File: src/rtl/md6_shift_sched.sv
// MD6 shift-pair step sequencer: captures the 16-entry r/l shift tables on start and
// issues one (r, l) pair per accepted step over 16*rounds steps. Optional table range
// check is built when MD6_SHIFT_CHECK_EN is defined; otherwise err_o is tied low.
module md6_shift_sched #(
  parameter int ROUND_W = 8
) (
  input  logic               clk,
  input  logic               rst_n,
  input  logic               start_i,
  input  logic [ROUND_W-1:0] rounds_i,
  input  logic [127:0]       rshift_tbl_i,
  input  logic [127:0]       lshift_tbl_i,
  output logic               step_valid_o,
  input  logic               step_ready_i,
  output logic [7:0]         r_amt_o,
  output logic [7:0]         l_amt_o,
  output logic [3:0]         step_idx_o,
  output logic [ROUND_W-1:0] round_idx_o,
  output logic               last_step_o,
  output logic               busy_o,
  output logic               done_o,
  output logic               err_o
);

  localparam logic [1:0] IDLE = 2'd0;
  localparam logic [1:0] RUN  = 2'd1;
  localparam logic [1:0] DONE = 2'd2;

  logic [1:0]         state_q, state_d;
  logic [127:0]       rtbl_q, rtbl_d;
  logic [127:0]       ltbl_q, ltbl_d;
  logic [ROUND_W-1:0] rounds_q, rounds_d;
  logic [3:0]         step_idx_q, step_idx_d;
  logic [ROUND_W-1:0] round_idx_q, round_idx_d;
  logic               tblBad;
  logic               accept;
  logic               lastStep;

`ifdef MD6_SHIFT_CHECK_EN
  logic err_q, err_d;

  // Every entry of both incoming tables must lie in 1..63.
  always_comb begin
    tblBad = 1'b0;
    for (int i = 0; i < 16; i++) begin
      if (rshift_tbl_i[8*i +: 8] == 8'd0 || rshift_tbl_i[8*i +: 8] > 8'd63) tblBad = 1'b1;
      if (lshift_tbl_i[8*i +: 8] == 8'd0 || lshift_tbl_i[8*i +: 8] > 8'd63) tblBad = 1'b1;
    end
  end

  always_comb begin
    err_d = err_q;
    if (state_q == IDLE && start_i) err_d = tblBad;
  end

  always_ff @(posedge clk or negedge rst_n) begin
    if (!rst_n) err_q <= 1'b0;
    else        err_q <= err_d;
  end

  assign err_o = err_q;
`else
  assign tblBad = 1'b0;
  assign err_o  = 1'b0;
`endif

  assign accept   = (state_q == RUN) && step_ready_i;
  assign lastStep = (state_q == RUN) && (round_idx_q == rounds_q - ROUND_W'(1)) &&
                    (step_idx_q == 4'hF);

  always_comb begin
    state_d     = state_q;
    rtbl_d      = rtbl_q;
    ltbl_d      = ltbl_q;
    rounds_d    = rounds_q;
    step_idx_d  = step_idx_q;
    round_idx_d = round_idx_q;
    case (state_q)
      IDLE: begin
        if (start_i) begin
          rtbl_d      = rshift_tbl_i;
          ltbl_d      = lshift_tbl_i;
          rounds_d    = rounds_i;
          step_idx_d  = 4'd0;
          round_idx_d = '0;
          state_d     = (tblBad || rounds_i == '0) ? DONE : RUN;
        end
      end
      RUN: begin
        if (accept) begin
          step_idx_d = step_idx_q + 4'd1;
          if (step_idx_q == 4'hF) round_idx_d = round_idx_q + ROUND_W'(1);
          if (lastStep) state_d = DONE;
        end
      end
      DONE:    state_d = IDLE;
      default: state_d = IDLE;
    endcase
  end

  always_ff @(posedge clk or negedge rst_n) begin
    if (!rst_n) begin
      state_q     <= IDLE;
      rtbl_q      <= '0;
      ltbl_q      <= '0;
      rounds_q    <= '0;
      step_idx_q  <= 4'd0;
      round_idx_q <= '0;
    end else begin
      state_q     <= state_d;
      rtbl_q      <= rtbl_d;
      ltbl_q      <= ltbl_d;
      rounds_q    <= rounds_d;
      step_idx_q  <= step_idx_d;
      round_idx_q <= round_idx_d;
    end
  end

  // Shift amounts come only from the captured tables, so they stay put during stalls.
  assign r_amt_o      = rtbl_q[{step_idx_q, 3'b000} +: 8];
  assign l_amt_o      = ltbl_q[{step_idx_q, 3'b000} +: 8];
  assign step_idx_o   = step_idx_q;
  assign round_idx_o  = round_idx_q;
  assign step_valid_o = (state_q == RUN);
  assign last_step_o  = lastStep;
  assign busy_o       = (state_q == RUN) || (state_q == DONE);
  assign done_o       = (state_q == DONE);

endmodule

File: config.mk
export PLATFORM = asap7
export DESIGN_NAME = md6_shift_sched
export DESIGN_NICKNAME = d
export VERILOG_FILES = /design/src/rtl/md6_shift_sched.sv
export SDC_FILE = /design/constraint.sdc
export NUM_CORES = 1
export LEC_CHECK = 0
export BUFFER_PORTS_ARGS = -buffer_cell BUFx2_ASAP7_75t_R
export CORE_ASPECT_RATIO = 1.75
export CORE_UTILIZATION = 52
export CORNER = WC
export DETAILED_ROUTE_END_ITERATION = 10
export PLACE_DENSITY = 0.81
export SYNTH_ARGS = -nofsm -noshare
export SYNTH_HDL_FRONTEND = slang
export SYNTH_SLANG_ARGS = --single-unit
File: constraint.sdc
# times in ps, capacitances in fF
create_clock -name clk -period 450 [get_ports clk]
set_clock_uncertainty 20 [all_clocks]
set_input_delay 22.5 -clock clk [delete_from_list [all_inputs] [get_ports clk]]
set_output_delay 22.5 -clock clk [all_outputs]
set_load 5 [all_outputs]
# Word level (Yosys, flattened, before mapping)
# Index checks and enable logic that the tools add are counted.
# word_totals
regBits	278
output_inout_bits	33
# op_classes
n_addsub	3
n_eq_ne	8
shift	2
mux	12
n_reduce_logical	11
# op_table
operator	count
$shiftx A128 B8 Y8	2
$mux W8	3
$pmux W8 S2	1
$add A8 B1 Y8 const B	1
$eq A8 B8 Y1	1
$logic_not A8 Y1	1
$mux W2	4
$mux W4	2
$pmux W4 S2	1
$sub A8 B1 Y8 const B	1
$ne A2 B1 Y1 const B	3
$reduce_and A3 Y1	2
$add A4 B1 Y4 const B	1
$eq A4 B4 Y1 const B	1
$pmux W2 S2	1
$reduce_and A4 Y1	1
$logic_and A1 B1 Y1	3
$eq A2 B1 Y1 const B	1
$eq A2 B2 Y1 const B	1
$logic_not A2 Y1	1
$ne A2 B2 Y1 const B	1
$reduce_and A2 Y1	1
$reduce_bool A2 Y1	1
$logic_or A1 B1 Y1	1

# Logic depth before layout (Yosys ltp)
# Gate-level depths: netlist of run 1.
# depth
depth_word	7
depth_mapped	8
ltp_nobuf	6

# Least setup slack after synthesis of run 1
# OpenSTA, ideal clock, no wires.
# synth_timing
path_kind	flip-flop to flip-flop
startpoint	reg state_q[0]
endpoint	reg round_idx_q[4] (netlist: round_idx_o[4])
arrival_ps	398.4
required_time_ps	396.1
slack_ps	-2.4
stages_incl_launch_ff	7
path_cell_list	DFFASRHQNx1 > AND2x2 > AO21x1 > NAND3x1 > AOI211x1 > XNOR2x2 > AND2x2
# synth_between
elab_chain_len	4
elab_cells_between_ends	9
cone_classes	4 x eq/ne; 1 x mux; 4 x reduce/logical
# synth_rtl
item	line_no	text
start, declared	29	logic [1:0] state_q, state_d;
start signal, assigned	110	state_q <= state_d;
$eq A2 B1 Y1	67, 78	
$logic_and A1 B1 Y1	67	assign accept = (state_q == RUN) && step_ready_i;
$ne A2 B1 Y1 (no line)	n/a	
$reduce_and A4 Y1 (no line)	n/a	
end signal, assigned	115	round_idx_q <= round_idx_d;
end, declared	34	logic [ROUND_W-1:0] round_idx_q, round_idx_d;
# Several ways; a longest one is shown, not always the timed one.
# A chain may end at the register's enable or synchronous reset.

# Worst setup path in the final report of run 1
# layout_timing
startpoint	reg step_idx_q[0] (netlist: step_idx_o[0])
endpoint	out r_amt_o[2]
# layout_between
elab_chain_len	1
# layout_rtl
item	line_no	text
start, declared	33	logic [3:0] step_idx_q, step_idx_d;
start signal, assigned	114	step_idx_q <= step_idx_d;
$shiftx A128 B8 Y8	120	assign r_amt_o = rtbl_q[{step_idx_q, 3'b000} +: 8];
end, declared	15	output logic [7:0] r_amt_o,
# Every way passes these cells.

==> results_dict.tcl, run 1 <==
set metrics [dict create \
    status "complete, but fails checks" \
    violations "negative setup slack" \
    report.final.setup_viol 29 \
    wl_per_cell_um 2.46 \
    drc 0 \
    syn_inst 1509 \
    final_net_count 3344 \
    worst_pin_slew_ps 198 \
    path_cells "BUFx6f, BUFx12f, INVx8, BUFx12f, OA211x2, OR3x1, AND3x1, AO21x1, BUFx3" \
    cts_tree "done" \
    whs_ps 9.49 \
    place_area_um2 252 \
    fp.dieH_um 28.7 \
    rows 98 \
    drive_gt1_share_pct 55.7 \
    initial_core_util_pct 52.7 \
    synth_top_area_cell "DFFASRHQNx1" \
    ir_drop_mv 6.26 \
    startpoint_type "flip-flop" \
    period_share_pct 136 \
    max_stage_delay_ps 95 \
    h-tree-depth 1 \
    clk_pin_slew_ps 27 \
    clock_path_buffers 3 \
    die_width_um 17.3 \
    core_um2 403 \
    grt_pass1_wl_um 9320 \
    drtIter0Drc 732 \
    ys_ff_latch 278 \
    numClockSinks 278 \
    numPortBuffers 299 \
    yosysSeqAreaShare_pct 49.6 \
    yosys.cell_types.count 33 \
    maxCapViolations 0 \
    grt_overflow 0 \
    dieArea_um2 497 \
    switchingPower_mw 1.36 \
    cts_made_buffers 16 \
    synthTopCellsByArea "DFFASRHQNx1 (50%), AO21x1 (13%), NOR2x1 (6.5%)" \
    vias 22800 \
    p_leak_nw 3690 \
    grt_pass1_vias 17600 \
    finalSetupTns_ps -3517 \
    yosysWarnings 1 \
    max_freq_mhz 1640 \
    p_comb_share_pct 55.7 \
    ant_nets 0 \
    cpMostUsedCell "BUFx12f" \
    crit_fanout 23 \
    synth_top_area_share_pct 49.6 \
    synth.avg_cell_area_um2 0.141 \
    power_per_cell_area_nw_per_um2 10700 \
    endpoint_kind "primary output" \
    vias_per_cell 6.95 \
    place_ws_ps -32.0 \
    gp_congestion 0.590 \
    r2r_setup_slack_ps -111 \
    grt.total_usage_pct 14.5 \
    drt_wl_total_um 8070 \
    rsz0062_at_grt "yes" \
    drt_first_pass_iters 4 \
    timing_max_transition_violations_final 0 \
    fin_area_um2 338 \
    synth_area_um2 212 \
    relSlewSlack_pct 38.1 \
    grt_max_degree 82 \
    clockRootBuffer "BUFx8" \
    clock_power_share_pct 11.7 \
    syn_to_final_growth_pct 59.1 \
    hold_viol_final 0 \
    switching_share_pct 37.9 \
    antenna_cells 0 \
    internal-power_mw 2.23 \
    cp_data_arrival_time_ps 567 \
    min_path_type "primary input to async pin" \
    setup_slack_ps -160 \
    power_mw 3.60 \
    cpMaxStageDelayCell "DFFASRHQNx1" \
    fin_crit_ps 610 \
    pin_count 301 \
    crit_required_ps 408 \
    dp_hpwl_um 3990 \
    p_seq_share_pct 32.6 \
    clk_latency_ps 125 \
    worstSetupPathType "flip-flop to primary output" \
]
## registers in the layout, summed over array words and instances (netlist names)
register     cells
ltbl_q         128
round_idx_o      8
rtbl_q         128
step_idx_o       4
state_q          2
rounds_q         8
## logic make-up (layout without fill, tap and decap cells)
| kind of cell | Yosys count | after routing | share of synthesized area, % |
|---|---|---|---|
| xor gates and xnor gates | 15 | 15 | 1.14 |
| DFF | 278 | 278 | 49.6 |
| buffers and inverters | 246 | 1545 | 6.92 |
| and+or+nand+nor | 488 | 488 | 20.4 |
| AOI/OAI and AO/OA | 480 | 480 | 21.9 |
| other | 2 | 279 | 0.0412 |
## per-stage QoR
step / instances / utilization, %
2_1_floorplan: 1786 / -
3_3_place_gp: 2255 / 62.5
3_5_place_dp: 2255 / 62.5
4_1_cts: 2764 / 73.8
5_1_grt: 3281 / 83.9
6_report: 3281 / 83.9
## path summary, 6_finish.rpt
path / to / cells after the start / start
worst max-delay path: r_amt_o[2] / 9 / step_idx_o[0]$_DFFE_PN0P_
worst min-delay path: rtbl_q[125]$_DFFE_PN0P_ / 5 / rst_n
worst max register to register: round_idx_o[1]$_DFFE_PN0P_ / 11 / step_idx_o[0]$_DFFE_PN0P_
worst min register to register: ltbl_q[43]$_DFFE_PN0P_ / 2 / ltbl_q[43]$_DFFE_PN0P_
max in group asynchronous: rtbl_q[82]$_DFFE_PN0P_ / 7 / rst_n
min in group clk: rtbl_q[113]$_DFFE_PN0P_ / 6 / rshift_tbl_i[113]
## layout make-up
class | count | area (um2)
repair buffers | 1388 | 110
fillers | 1280 | 64.9
clock buffers | 19 | 5.39
inverters | 129 | 5.83
tie cells | 279 | 12.2
clock inverters | 8 | 1.18
repair inverters | 1 | 0.0583
flip-flops and latches | 278 | 105
multi-input cells | 983 | 92.8
well taps | 196 | 5.72
## synth_stat cells, drive strengths merged
cell / count
TIEHI: 1
AO21: 315
OAI21: 25
OA21: 20
TIELO: 1
AND5: 2
INV: 129
OR4: 4
AND2: 125
AND4: 6
AOI21: 3
XNOR2: 11
AND3: 26
BUF: 117
OA211: 115
OR3: 41
NAND2: 113
OR2: 12
NAND3: 1
AOI211: 1
XOR2: 4
NOR2: 157
OR5: 1
AO32: 1
DFFASRHQN: 278
## worst max-delay path: cells and delay by family, from the launching register on
family | cells | cell delay, ps
buffers and inverters | 5 | 151
and+or+nand+nor | 2 | 76
DFF | 1 | 95
AOI/OAI and AO/OA | 2 | 104
## timing repair
| item | 4_1_cts | 5_1_grt |
|---|---|---|
| hold buffers | 461 | 497 |
| setup buffers | 13 | 12 |
| pin swaps | 12 | 15 |
| endpoints found under the setup margin | 31 | 179 |
| hold endpoints to repair | 498 | 262 |
| gates cloned | 8 | 8 |
## metal layers
metal	wire length, um	vias up	global-route usage [%]
M5	541	4	3.91
M6	1	2	0
M4	1170	415	2.91
M2	2070	11800	32.5
M1	-	7833	-
M7	4	-	0
M3	4290	2809	31.4
## power groups by stage
stage | clock network (mW) | logic [mW] | registers, mW
6_report | 0.422 | 2.01 | 1.17
4_1_cts | 0.414 | 1.80 | 1.15
5_1_grt | 0.432 | 2.06 | 1.18
3_3_place_gp | 0 | 1.55 | 1.16
2_1_floorplan | 0 | 1.31 | 1.12
3_5_place_dp | 0 | 1.57 | 1.16
## placed cells by master (no fill, tap or decap), types with 4 or more instances in the layout
| cell type | netlist | final |
|---|---|---|
| BUFx2 | 101 | 1280 |
| AO21x1 | 315 | 313 |
| DFFASRHQNx1 | 278 | 278 |
| TIEHIx1 | 1 | 278 |
| NOR2x1 | 157 | 157 |
| INVx1 | 127 | 124 |
| AND2x2 | 123 | 123 |
| OA211x2 | 115 | 115 |
| NAND2x1 | 113 | 110 |
| OR3x1 | 41 | 41 |
| BUFx3 | 11 | 39 |
| BUFx12f | 0 | 26 |
| OAI21x1 | 25 | 25 |
| AND3x1 | 26 | 25 |
| BUFx6f | 4 | 25 |
| OA21x2 | 20 | 20 |
| BUFx16f | 0 | 14 |
| OR2x2 | 12 | 12 |
| XNOR2x2 | 10 | 10 |
| BUFx4f | 1 | 7 |
| BUFx8 | 0 | 6 |
| INVx2 | 2 | 4 |
| AND4x1 | 4 | 4 |
| XOR2x2 | 4 | 4 |
| OR4x1 | 4 | 4 |
| INVx3 | 0 | 4 |
| BUFx4 | 0 | 4 |
Power figures use the tool's default switching activity.
==> run 2: changes to the inputs <==
--- a/config.mk
+++ b/config.mk
@@ -7,10 +7,11 @@
 export LEC_CHECK = 0
 export BUFFER_PORTS_ARGS = -buffer_cell BUFx2_ASAP7_75t_R
 export CORE_ASPECT_RATIO = 1.75
-export CORE_UTILIZATION = 52
+export CORE_UTILIZATION = 40
 export CORNER = WC
 export DETAILED_ROUTE_END_ITERATION = 10
-export PLACE_DENSITY = 0.81
+export PLACE_DENSITY = 0.66
+export SETUP_SLACK_MARGIN = 30.0
 export SYNTH_ARGS = -nofsm -noshare
 export SYNTH_HDL_FRONTEND = slang
 export SYNTH_SLANG_ARGS = --single-unit
==> results_dict.tcl, run 2 (synthesis gave the netlist of run 1 again) <==
set metrics [dict create \
    min_path_type "primary input to async pin" \
    rows 112 \
    setup_slack_ps -159 \
    worstSetupStartpoint "step_idx_o[0]$_DFFE_PN0P_" \
    clock_path_buffers 3 \
    worst_pin_slew_ps 178 \
    reg_top3 "ltbl_q x128, rtbl_q x128" \
    numPortBuffers 299 \
    core_um2 526 \
    m4WireLength_um 978 \
    final_net_count 3394 \
    pin_count 301 \
    syn_to_final_growth_pct 67.2 \
    drtIter0Drc 566 \
    p_seq_share_pct 31.8 \
    cp_data_arrival_time_ps 566 \
    rsz0062_at_grt "yes" \
    initial_core_util_pct 40.4 \
    timing_max_transition_violations_final 0 \
    power_per_cell_area_nw_per_um2 10600 \
    top_layer_used "M5" \
    cts_made_buffers 16 \
    endpoint_kind "primary output" \
    fillers 2139 \
    ant_nets 0 \
    dp.cells 2303 \
    seq_area_um2 105 \
    die_width_um 19.4 \
    crit_required_ps 408 \
    period_share_pct 135 \
    vias 22200 \
    cts_tree "done" \
    mostFrequentLayoutCell "BUFx2" \
    report.final.setup_viol 263 \
    internal-power_mw 2.36 \
    numClockSinks 278 \
    hold_viol_final 0 \
    grt_overflow 0 \
    switchingPower_mw 1.40 \
    wl_m3_um 4460 \
    p_comb_share_pct 56.7 \
    clk_pin_slew_ps 25 \
    drive_gt1_share_pct 58.7 \
    drc 0 \
    grt_pass1_vias 17900 \
    clockRootBuffer "BUFx8" \
    relSlewSlack_pct 44.4 \
    fp.dieH_um 32.5 \
    finalNonFillerCells 3359 \
    antenna_cells 0 \
    worstSetupPathType "flip-flop to primary output" \
    whs_ps 4.86 \
    r2r_cells 11 \
    gp_congestion 0.589 \
    crit_fanout 5 \
    dp_hpwl_um 4700 \
    vias_per_cell 6.61 \
    place_ws_ps -38.8 \
    startpoint_type "flip-flop" \
    clock_power_share_pct 11.5 \
    drt-m2-wl_um 2420 \
    grt_pass1_wl_um 10000 \
    dieArea_um2 631 \
    drt_wl_total_um 8170 \
    grt_max_degree 56 \
    maxCapViolations 0 \
    status "complete, but fails checks" \
    r2r_setup_slack_ps -89 \
    multiInputGateArea_um2 97.5 \
    p_leak_nw 4230 \
    violations "negative setup slack" \
    max_freq_mhz 1640 \
    ir_drop_mv 4.51 \
    layout_common_cells "BUFx2 (1,277), AO21x1 (297), DFFASRHQNx1 (278), TIEHIx1 (278), INVx1 (123)" \
    drt_first_pass_iters 4 \
    timing.rr.start "step_idx_o[0]$_DFFE_PN0P_" \
    h-tree-depth 1 \
    switching_share_pct 37.1 \
    fin_crit_ps 609 \
    wl_per_cell_um 2.43 \
    grt.total_usage_pct 12.6 \
    clk_latency_ps 123 \
    r2r_end "round_idx_o[1]$_DFFE_PN0P_" \
]
## run 2: per-layer routing
layer | GRT usage (%) | vias up
M7 | 0 | -
M1 | - | 7934
M4 | 3.08 | 246
M3 | 28.7 | 2030
M2 | 27.1 | 12000
M5 | 2.26 | 0
M6 | 0 | 0
## run 2: worst max path at each step
| stage | to | cells after the start |
|---|---|---|
| 6_report | l_amt_o[4] | 9 |
| 5_1_grt | l_amt_o[4] | 9 |
| 2_1_floorplan | round_idx_o[4]$_DFFE_PN0P_ | 6 |
| 3_5_place_dp | r_amt_o[0] | 8 |
| 3_3_place_gp | r_amt_o[0] | 8 |
| 4_1_cts | r_amt_o[5] | 9 |
## run 2: cell type report
class	count	share of cell area [%]
timing repair inverter	2	0.0492
clock buffer	24	1.75
tie	279	3.43
inverter	129	1.67
multi-input combinational	983	27.5
tap	224	1.84
sequential	278	29.7
clock inverter	3	0.0821
timing repair buffer	1437	34.1
## run 2: metrics by stage
step | utilization [%] | setup TNS [ps] | total power, mW | area, um2
after floorplan | - | 0 | 2.48 | 226
after global placement | 48.5 | -640 | 2.82 | 255
after detailed placement | 48.5 | -706 | 2.83 | 255
after CTS | 59.6 | -2843 | 3.58 | 313
after global routing | 67.6 | -10206 | 3.85 | 355
final | 67.6 | -8434 | 3.76 | 355
## run 2: critical path, stage by stage (launching register included)
cell,delay (ps)
DFFASRHQNx1,95
BUFx6f,43
BUFx6f,36
BUFx12f,28
NAND2x1,16
OA211x2,64
OR3x1,47
AND3x1,33
AO21x2,46
BUFx6f,32
## run 2: power groups by stage
stage	registers (mW)	logic, mW	clock network, mW
2_1_floorplan	1.13	1.35	0
4_1_cts	1.18	1.97	0.431
6_report	1.19	2.13	0.432
3_5_place_dp	1.18	1.66	0
3_3_place_gp	1.18	1.65	0
5_1_grt	1.20	2.19	0.447
## run 2: timing repair
| action | in CTS | in global routing |
|---|---|---|
| setup buffers | 22 | 20 |
| setup endpoints to repair | 125 | 280 |
| hold endpoints to repair | 532 | 267 |
| pin swaps | 33 | 17 |
| hold buffers | 475 | 482 |
| gates cloned | 16 | 14 |
==> run 3: changes to the inputs <==
--- a/config.mk
+++ b/config.mk
@@ -7,10 +7,10 @@
 export LEC_CHECK = 0
 export BUFFER_PORTS_ARGS = -buffer_cell BUFx2_ASAP7_75t_R
 export CORE_ASPECT_RATIO = 1.75
-export CORE_UTILIZATION = 40
+export CORE_UTILIZATION = 45
 export CORNER = WC
 export DETAILED_ROUTE_END_ITERATION = 10
-export PLACE_DENSITY = 0.66
+export PLACE_DENSITY = 0.72
 export SETUP_SLACK_MARGIN = 30.0
 export SYNTH_ARGS = -nofsm -noshare
 export SYNTH_HDL_FRONTEND = slang
==> results_dict.tcl, run 3 (synthesis gave the netlist of run 1 again) <==
set metrics [dict create \
    vias 22900 \
    drt-m2-wl_um 2310 \
    initial_core_util_pct 45.4 \
    antenna_cells 0 \
    startpoint_type "flip-flop" \
    crit_fanout 5 \
    fp.dieH_um 30.7 \
    path_cells "BUFx6f, BUFx12f, BUFx2, NAND2x1, OA211x2, OR3x1, AND3x1, AO21x2, BUFx6f" \
    r2r_end "round_idx_o[7]$_DFFE_PN0P_" \
    power_per_cell_area_nw_per_um2 10500 \
    whs_path_depth 6 \
    wl_m3_um 4450 \
    top_layer_used "M7" \
    dp.cells 2281 \
    final_net_count 3392 \
    cpMostUsedCell "BUFx6f" \
    ir_drop_mv 7.27 \
    m4WireLength_um 1070 \
    cp_data_arrival_time_ps 569 \
    timing.rr.start "step_idx_o[0]$_DFFE_PN0P_" \
    clk_latency_ps 122 \
    h-tree-depth 1 \
    core_um2 468 \
    grt_max_degree 78 \
    cts_tree "done" \
    report.final.setup_viol 52 \
    max_freq_mhz 1640 \
    syn_to_final_growth_pct 69.9 \
    r2r_cells 9 \
    setup_slack_ps -161 \
    r2r_setup_slack_ps -74 \
    worstSetupPathType "flip-flop to primary output" \
    crit_required_ps 408 \
    worstHoldStart "lshift_tbl_i[109]" \
    drtIter0Drc 577 \
    numPortBuffers 299 \
    die_width_um 18.4 \
    drive_gt1_share_pct 58.9 \
    drt_wl_total_um 8210 \
    grt_overflow 0 \
    timing_max_transition_violations_final 0 \
    reg_top3 "ltbl_q x128, rtbl_q x128" \
    clock_path_buffers 3 \
    fin_crit_ps 611 \
    status "complete, but fails checks" \
    drc 0 \
    mostFrequentLayoutCell "BUFx2" \
    worst_pin_slew_ps 169 \
    finalNonFillerCells 3346 \
    pin_count 301 \
    power_mw 3.78 \
    hold_viol_final 0 \
    postLayoutCoreUtil_pct 77.1 \
    clockRootBuffer "BUFx8" \
    endpoint_kind "primary output" \
    maxCapViolations 0 \
    ant_nets 0 \
    cpMaxStageDelayCell "DFFASRHQNx1" \
    place_ws_ps -43.6 \
    layout_common_cells "BUFx2 (1,267), AO21x1 (297), DFFASRHQNx1 (278), TIEHIx1 (278), INVx1 (123)" \
    relSlewSlack_pct 47.2 \
    p_leak_nw 4460 \
    dieArea_um2 566 \
    drt_first_pass_iters 4 \
    cts_made_buffers 16 \
    period_share_pct 136 \
    rsz0062_at_grt "yes" \
    dp_hpwl_um 4120 \
    grt_pass1_vias 17400 \
    max_stage_delay_ps 108 \
    clk_pin_slew_ps 25 \
    vias_per_cell 6.83 \
    rows 106 \
    fin_area_um2 361 \
    grt_pass1_wl_um 9280 \
    min_path_type "primary input to flip-flop" \
    min_to "ltbl_q[109]$_DFFE_PN0P_" \
    wl_per_cell_um 2.45 \
    gp_congestion 0.565 \
    fillers 1611 \
    grt.total_usage_pct 12.6 \
    numClockSinks 278 \
    violations "negative setup slack" \
    place_area_um2 255 \
]
==> run 3: changes by cell type in the layout (fill, tap and decap cells not counted), sizes merged <==
cell | previous run | this run
BUF | 1461 | 1459
CKINVDC | 0 | 1
==> run 3: worst max path at each step <==
| stage | cells after the start | slack [ps] | to | start |
|---|---|---|---|---|
| CTS | 8 | -158 | l_amt_o[0] | step_idx_o[0]$_DFFE_PN0P_ |
| finish | 9 | -161 | r_amt_o[0] | step_idx_o[0]$_DFFE_PN0P_ |
| global route | 9 | -181 | l_amt_o[5] | step_idx_o[0]$_DFFE_PN0P_ |
| global placement | 7 | -38 | round_idx_o[1]$_DFFE_PN0P_ | step_idx_o[1]$_DFFE_PN0P_ |
| detailed placement | 7 | -44 | round_idx_o[1]$_DFFE_PN0P_ | step_idx_o[1]$_DFFE_PN0P_ |
| floorplan | 6 | 6 | round_idx_o[4]$_DFFE_PN0P_ | state_q[0]$_DFFE_PN0P_ |
==> run 3: critical path: cells and delay by family (launching register included) <==
family	cells	cell delay [ps]
flops	1	108
simple gates	3	93
compound gates	2	101
buf+inv	4	142
==> run 3: through the flow <==
stage / setup TNS [ps] / hold WS, ps
CTS: -3124 / -66.3
finish: -3276 / 10.2
global route: -4177 / 6.13
global placement: -678 / 32.8
floorplan: 0 / -25.7
detailed placement: -726 / 33.0
==> run 3: metal layers <==
metal | up-vias | GRT usage (%)
M4 | 279 | 2.58
M5 | 4 | 2.15
M7 | - | 0
M6 | 2 | 0
M2 | 12200 | 28.4
M1 | 7930 | -
M3 | 2427 | 28.2
==> run 3: layout make-up <==
type | instances | area [um2] | share of cell area (%)
Multi-Input combinational cell | 983 | 102 | 28.1
Timing Repair Buffer | 1437 | 123 | 34.1
Clock inverter | 6 | 0.846 | 0.234
Tap cell | 212 | 6.18 | 1.71
Tie cell | 279 | 12.2 | 3.38
Sequential cell | 278 | 105 | 29.2
Inverter | 129 | 5.88 | 1.63
Clock buffer | 22 | 5.88 | 1.63
==> run 3: repair_timing <==
| item | in CTS | in global routing |
|---|---|---|
| setup buffers | 14 | 31 |
| endpoints found under the setup margin | 192 | 126 |
| pin swaps | 7 | 35 |
| hold buffers | 467 | 490 |
| gates cloned | 4 | 32 |
| hold endpoints to repair | 466 | 269 |
==> run 3: report_power, final <==
group	switching [mW]	internal (mW)	leakage (nW)
logic	0.969	1.18	3680
registers	0.230	0.959	641
clock network	0.213	0.221	138
total	1.41	2.36	4460
